### src/rtl/mod_pkg.sv
// Shared definitions for the modulus control unit and its datapath.
package mod_pkg;

  localparam int unsigned MOD_WIDTH = 32;

  typedef enum logic [1:0] {
    ST_IDLE     = 2'b00,
    ST_SUBTRACT = 2'b01,
    ST_RESULT   = 2'b10,
    ST_RSVD     = 2'b11
  } mod_state_e;

endpackage

### src/rtl/mod_dp.sv
// Modulus datapath: repeated subtraction driven by the control unit's state code,
// returning the running difference and registering remainder/quotient on RESULT.
module mod_dp
  import mod_pkg::*;
#(
  parameter int unsigned WIDTH = MOD_WIDTH
) (
  input  logic             clk,
  input  logic             reset,
  input  logic [1:0]       state,
  input  logic [WIDTH-2:0] dividend,
  input  logic [WIDTH-2:0] divisor,
  output logic [WIDTH-1:0] temp,
  output logic [WIDTH-2:0] result,
  output logic [WIDTH-2:0] quotient,
  output logic             div_by_zero,
  output logic             done
);

  mod_state_e st;

  logic [WIDTH-1:0] temp_q, temp_d;
  logic [WIDTH-1:0] cnt_q, cnt_d;
  logic [WIDTH-2:0] div_q, div_d;
  logic [WIDTH-2:0] dvd_q, dvd_d;
  logic [WIDTH-2:0] result_q, result_d;
  logic [WIDTH-2:0] quot_q, quot_d;
  logic             dbz_q, dbz_d;
  logic             done_q, done_d;

  logic [WIDTH-1:0] diff;
  logic [WIDTH-2:0] sum_lo;
  logic [WIDTH-2:0] cnt_m1_lo;

  assign st = mod_state_e'(state);

  assign diff      = temp_q - {1'b0, div_q};
  // Only the low WIDTH-1 bits of the restore-add and of cnt-1 are ever used.
  assign sum_lo    = temp_q[WIDTH-2:0] + div_q;
  assign cnt_m1_lo = cnt_q[WIDTH-2:0] - (WIDTH-1)'(1);

  always_comb begin
    temp_d   = temp_q;
    cnt_d    = cnt_q;
    div_d    = div_q;
    dvd_d    = dvd_q;
    result_d = result_q;
    quot_d   = quot_q;
    dbz_d    = dbz_q;
    done_d   = (st == ST_RESULT);
    unique case (st)
      ST_SUBTRACT: begin
        if (div_q == '0) begin
          temp_d = '1;
        end else if (!temp_q[WIDTH-1]) begin
          temp_d = diff;
          cnt_d  = cnt_q + WIDTH'(1);
        end
      end
      ST_RESULT: begin
        if (div_q == '0) begin
          result_d = dvd_q;
          quot_d   = '0;
          dbz_d    = 1'b1;
        end else if (cnt_q == '0) begin
          result_d = temp_q[WIDTH-2:0];
          quot_d   = '0;
          dbz_d    = 1'b0;
        end else if (temp_q[WIDTH-1]) begin
          result_d = sum_lo;
          quot_d   = cnt_m1_lo;
          dbz_d    = 1'b0;
        end else begin
          result_d = temp_q[WIDTH-2:0];
          quot_d   = cnt_q[WIDTH-2:0];
          dbz_d    = 1'b0;
        end
      end
      default: begin
        temp_d = {1'b0, dividend};
        div_d  = divisor;
        dvd_d  = dividend;
        cnt_d  = '0;
      end
    endcase
  end

  always_ff @(posedge clk) begin
    if (!reset) begin
      temp_q   <= '0;
      cnt_q    <= '0;
      div_q    <= '0;
      dvd_q    <= '0;
      result_q <= '0;
      quot_q   <= '0;
      dbz_q    <= 1'b0;
      done_q   <= 1'b0;
    end else begin
      temp_q   <= temp_d;
      cnt_q    <= cnt_d;
      div_q    <= div_d;
      dvd_q    <= dvd_d;
      result_q <= result_d;
      quot_q   <= quot_d;
      dbz_q    <= dbz_d;
      done_q   <= done_d;
    end
  end

  assign temp        = temp_q;
  assign result      = result_q;
  assign quotient    = quot_q;
  assign div_by_zero = dbz_q;
  assign done        = done_q;

endmodule

### config.mk
export PLATFORM = ihp-sg13g2
export DESIGN_NAME = mod_dp
export DESIGN_NICKNAME = d
export VERILOG_FILES = /design/src/rtl/mod_pkg.sv /design/src/rtl/mod_dp.sv
export SDC_FILE = /design/constraint.sdc
export NUM_CORES = 1
export LEC_CHECK = 0
export BUFFER_PORTS_ARGS = -buffer_cell sg13g2_buf_2
export CAP_MARGIN = 25
export CORE_AREA = 22 22 214 217
export CTS_BUF_LIST = sg13g2_buf_8
export DETAILED_ROUTE_END_ITERATION = 7
export DIE_AREA = 0 0 236 239
export PLACE_DENSITY = 0.95
export REMOVE_ABC_BUFFERS = 1
export SLEW_MARGIN = 20
export SYNTH_ARGS = -nofsm -noshare
export SYNTH_HDL_FRONTEND = slang
export SYNTH_SLANG_ARGS = --single-unit
### constraint.sdc
create_clock -name clk -period 5.4 [get_ports clk]
set_input_delay 0.54 -clock clk [delete_from_list [all_inputs] [get_ports clk]]
set_output_delay 0.54 -clock clk [all_outputs]
set_load 0.02 [all_outputs]
# After elaboration in Yosys (flattened, before gate mapping)
# Cells that the tools add are included.
[totals] ff_bits=190 latch_bits=0 word_cells=37 ram_bits=0 out_inout_bits=96 mem_bits_ro=0 n_memories=0 inputBits=66
[classes] n_lt_le_gt_ge=0 shift=0 add_sub_neg=4 reduce_logical=5 mul=0 eq_ne=5 div=0 mux=13 bitwise=1
[ops] operator="two-way mux 31 bit" count=6
[ops] operator="two-way mux 32 bit" count=4
[ops] operator="one-hot mux 32 bit (2 select lines)" count=2
[ops] operator="adder 32 x 1 -> 32 bit (second input constant)" count=1
[ops] operator="zero test 32 bit" count=1
[ops] operator="subtractor 32 x 31 -> 32 bit" count=1
[ops] operator="adder 31 bit" count=1
[ops] operator="zero test 31 bit" count=1
[ops] operator="subtractor 31 x 1 -> 31 bit (second input constant)" count=1
[ops] operator="inequality test 2 bit (second input constant)" count=2
[ops] operator="inequality test 3 bit (second input constant)" count=1
[ops] operator="AND reduction 3 bit" count=1
[ops] operator="== test 2 x 1 -> 1 bit (second input constant)" count=1
[ops] operator="== test 2 bit (second input constant)" count=1
[ops] operator="AND reduction 2 bit" count=1
[ops] operator="OR reduction 2 bit" count=1
[ops] operator="two-way mux 1 bit" count=1
[ops] operator="inverter 1 bit" count=1

# Depth between registers and ports, before layout
[depth] word_depth=4 depth_mapped=18 mapped_depth_nobuf=14

# Least setup slack after synthesis
# Ideal clock, no wire load.
[synth_path] path_kind="reg2reg" start="register temp_q[1], in the netlist temp[1]" end="register result_q[29], in the netlist result[29]" setup_time_ns=0.125 period_less_slack_ns=2.271 n_path_buf=2 slack_ns=3.129 path_stages_with_launch=17 t_arrival_ns=2.146 t_required_ns=5.275 cell_sequence="dfrbpq_1 > buf_8 > a22oi_1 > o21ai_1 > a221oi_1 > nor4_2 > nor4_2 > or4_1 > buf_4 > a22oi_1 > nor3_2 > nor4_1 > nor4_2 > xnor2_1 > nand2_1 > a221oi_1 > o21ai_1"
[synth_via] elab_chain_len=4
[synth_rtl] item="start: declaration" line="mod_dp.sv:22" source="logic [WIDTH-1:0] temp_q, temp_d;"
[synth_rtl] item="start signal: assignment" line="mod_dp.sv:99" source="temp_q <= temp_d;"
[synth_rtl] item="adder 31 bit" line="mod_dp.sv:39" source="assign sum_lo = temp_q[WIDTH-2:0] + div_q;"
[synth_rtl] item="two-way mux 31 bit" line="mod_dp.sv:69" source="end else if (temp_q[WIDTH-1]) begin"
[synth_rtl] item="two-way mux 31 bit" line="mod_dp.sv:65" source="end else if (cnt_q == '0) begin"
[synth_rtl] item="two-way mux 31 bit" line="mod_dp.sv:61" source="if (div_q == '0) begin"
[synth_rtl] item="end signal: assignment" line="mod_dp.sv:103" source="result_q <= result_d;"
[synth_rtl] item="end: declaration" line="mod_dp.sv:26" source="logic [WIDTH-2:0] result_q, result_d;"
# Every way passes these cells.
# A chain may end at the register's enable or synchronous reset.

# Final worst setup path
[layout_path] start="register div_q[2]" end="register result_q[29], in the netlist result[29]"
[layout_via] elab_chain_len=4 word_cells_on_any_way=5 classes_between="1 x add/sub; 3 x mux; 1 x reduce/logical"
[layout_rtl] item="start: declaration" line="mod_dp.sv:24" source="logic [WIDTH-2:0] div_q, div_d;"
[layout_rtl] item="start signal: assignment" line="mod_dp.sv:101" source="div_q <= div_d;"
[layout_rtl] item="adder 31 bit" line="mod_dp.sv:39"
[layout_rtl] item="two-way mux 31 bit" line="mod_dp.sv:69"
[layout_rtl] item="two-way mux 31 bit" line="mod_dp.sv:65"
[layout_rtl] item="two-way mux 31 bit (*)" line="mod_dp.sv:61"
# Every way passes the cells marked *; elsewhere a longest branch is shown, timed or not.

==> results.cfg <==
[worst_setup_path]
critPathCaptureType = flip-flop
regToRegEndpoint = result[29]$_SDFFE_PN0P_
setup.worst_path.class = reg -> reg
setup.worst_path.start_class = flip-flop
ff2ff_path_depth = 15
crit_start = div_q[2]$_SDFFE_PN0N_
worst-endpoint-required_ns = 5.59
rr_startpoint = div_q[2]$_SDFFE_PN0N_
ff2ff_setup_slack_ns = 2.71
worstPathMaxFanout = 7
critPathArrivalTime_ns = 2.88

[clocking]
clk_transition_reported_paths_ns = 0.03
cts_setup_buffers = 0
htree_levels = 5
cts_tree = built
cts-root-to-sink-buffers = 3
cts-root-buf = sg13g2_buf_8
cts.repair.resized = 0
cts-buffers-inserted = 49
clk-insertion-delay-late_ns = 0.32
clock_sink_count = 190
hold_buf_cts = 0

[worst_hold_path]
min_path_cells = 2
hold_end = result[28]$_SDFFE_PN0P_
hold_class = reg -> reg
worst_hold_startpoint = result[28]$_SDFFE_PN0P_

[yosys]
dominantRegCellSynth = sg13g2_dfrbpq_1
synthDominantCellAreaShare_pct = 39.7
yosysSeqAreaShare_pct = 39.7
synthCells = 1687
avg_synthesized_cell_area_um2 = 13.9
synth.top_cells.by_count = 207 x sg13g2_nand2_1, 198 x sg13g2_nor2_1, 190 x sg13g2_dfrbpq_1
post_synth_main_area_contributors = sg13g2_dfrbpq_1 40%, sg13g2_a21oi_1 7.3%, sg13g2_nand2_1 6.4%
synth.most_common_cell = sg13g2_nand2_1
yosysTopAreaCell = sg13g2_dfrbpq_1
syn_area_mm2 = 0.0235
yosys_register_bits = 190
yosysWarningCount = 1
synth.lib_cells_used.distinct = 38

[sta]
layout_worst_path_cycle_share_pct = 49.7
clock-skew-final_ns = 0.0122
relSlewSlack_pct = 79.7
number_of_max_fanout_violations_in_the_final_report = 1
finalWorstPathRequiredPeriod_ns = 2.69
finalSetupTns_ns = 0
hold_viol = 0
maxSlewViolCount = 0
tightest_slew_ns = 0.510
finalSetupViolCount = 0
grt_setup_unrepaired = no
max_freq_mhz = 372

[grt]
grt_first_pass_wirelength_um = 82800
grt_antenna_before_repair = 0
grt_start_max_net_pins = 17
grt_usage_pct = 12.3
grt.overflow.total = 0
first_global_vias = 12300

[run_status]
run_status = finished, violations left
failed_checks = max-fanout violations

[detailed_routing]
metal4_wirelength_um = 4790
routed-wl-metal3_um = 21400
detail-route-antenna-nets = 0
drt_iter0_drc = 1160
via_per_inst = 6.38
routed-via-count = 13200
wl_metal2_um = 27100
detailedRoute.firstPassIterationCount = 5
drc = 0
avgRoutedWirePerCell_um = 25.9
routed_wl_um = 53500

[pwr]
power.leakage_nw = 792
irDropWorstVdd_mv = 3.87
report.power.total_mw = 3.65
power.density_mw_per_mm2 = 137

[die]
start_util_pct = 63.6
die-area_mm2 = 0.0564
std_cell_rows = 51
boundaryPins = 162
fp.dieW_um = 236
die_height_um = 239
core_area_mm2 = 0.0369
tapcells = 0

[cells_and_area]
area_occupied_by_multi_input_gates_mm2 = 0.0119
final_net_count = 2134
seqCellArea_mm2 = 0.00931
insertedDiodeCount = 0
fraction_of_final_layout_cells_sized_beyond_drive_strength_1_pct = 10.8
area_growth_syn_to_layout_pct = 14.0
fill_cells = 1681

[place]
place_hpwl_um = 41800
final_weighted_congestion_in_routability_driven_placement = 0.540
portBuffers = 161

[run]
max_cap_violations = 0
[worst max-delay path by stage]
stage / endpoint / slack [ns] / cells after the start
CTS: temp[11]$_SDFFE_PN0P_ / 2.79 / 13
finish: result[29]$_SDFFE_PN0P_ / 2.71 / 15
global placement: temp[9]$_SDFFE_PN0P_ / 2.87 / 13
floorplan: cnt_q[2]$_SDFFE_PN0P_ / 1.26 / 4
global route: result[29]$_SDFFE_PN0P_ / 2.52 / 15
detailed placement: temp[11]$_SDFFE_PN0P_ / 2.82 / 13
[sequential cells by signal (all words and copies together), names as in the netlist]
signal / count
temp: 32
cnt_q: 32
dvd_q: 31
result: 31
div_by_zero: 1
quotient: 31
div_q: 31
done: 1
[routing by layer]
| metal | global-route usage [%] | share of wire (%) |
|---|---|---|
| Metal2 | 32.0 | 51 |
| Metal3 | 17.5 | 40 |
| Metal4 | 1.30 | 9.0 |
| Metal5 | 0.0804 | 0.41 |
[layout make-up]
type / count / share of cell area [%]
Inverter: 75 / 1.54
Tie cell: 190 / 5.16
Sequential cell: 190 / 34.8
Multi-Input combinational cell: 1247 / 44.5
Clock inverter: 2 / 0.0407
Clock buffer: 49 / 4.32
Timing Repair Buffer: 315 / 9.64
[kinds of logic (layout without fill, tap and decap cells)]
kind of cell,count (synthesis),in the layout,share of synthesized area (%)
xor+xnor,121,121,7.48
buf+inv,249,441,9.59
mux,3,3,0.232
flops,190,190,39.7
compound gates,427,427,18.1
simple gates,696,696,24.9
other cells,1,190,0.0309
[layout by cell type (no fill, tap or decap), types with 2 or more instances in the layout]
| cell type | count |
|---|---|
| sg13g2_or2_2 | 3 |
| sg13g2_buf_2 | 161 |
| sg13g2_buf_8 | 49 |
| sg13g2_or4_1 | 4 |
| sg13g2_dfrbpq_1 | 190 |
| sg13g2_nor3_2 | 2 |
| sg13g2_inv_2 | 2 |
| sg13g2_inv_1 | 75 |
| sg13g2_nand2_1 | 207 |
| sg13g2_a22oi_1 | 49 |
| sg13g2_nor3_1 | 44 |
| sg13g2_nor2b_1 | 18 |
| sg13g2_or2_1 | 7 |
| sg13g2_buf_1 | 154 |
| sg13g2_or3_1 | 4 |
| sg13g2_and2_1 | 19 |
| sg13g2_xnor2_1 | 84 |
| sg13g2_and3_1 | 8 |
| sg13g2_a221oi_1 | 37 |
| sg13g2_o21ai_1 | 132 |
| sg13g2_tiehi | 190 |
| sg13g2_nand4_1 | 20 |
| sg13g2_nand3_1 | 89 |
| sg13g2_a21o_1 | 20 |
| sg13g2_nand2b_1 | 28 |
| sg13g2_nor4_1 | 24 |
| sg13g2_nor2_1 | 198 |
| sg13g2_mux2_1 | 3 |
| sg13g2_nand3b_1 | 15 |
| sg13g2_nor4_2 | 3 |
| sg13g2_a21oi_1 | 188 |
| sg13g2_xor2_1 | 37 |
[critical path: stages, from the launching register on]
cell and delay [ns]:
sg13g2_dfrbpq_1 0.20, sg13g2_buf_1 0.14, sg13g2_nand2_1 0.07, sg13g2_o21ai_1 0.07
sg13g2_a221oi_1 0.28, sg13g2_nor4_2 0.13, sg13g2_nor4_2 0.30, sg13g2_or4_1 0.24
sg13g2_a22oi_1 0.13, sg13g2_nor3_2 0.14, sg13g2_nor4_1 0.08, sg13g2_nor4_2 0.28
sg13g2_xnor2_1 0.18, sg13g2_nand2_1 0.09, sg13g2_a221oi_1 0.14, sg13g2_o21ai_1 0.09
[through the flow]
stage / instances / worst slack, ns / instance area [um^2] / utilization, % / hold slack (ns)
floorplan: 1702 / 1.26 / 23000 / - / 0.276
global placement: 2017 / 2.87 / 25600 / 69.3 / 0.276
detailed placement: 2017 / 2.82 / 25600 / 69.3 / 0.282
CTS: 2068 / 2.79 / 26700 / 72.4 / 0.291
global route: 2068 / 2.52 / 26700 / 72.4 / 0.309
finish: 2068 / 2.71 / 26700 / 72.4 / 0.288
[power by group]
group          switching, mW  internal (mW)
sequential            0.0467           1.98
combinational          0.345          0.199
clock                  0.414          0.666
Note: power is estimated with default switching activity, not from simulation.
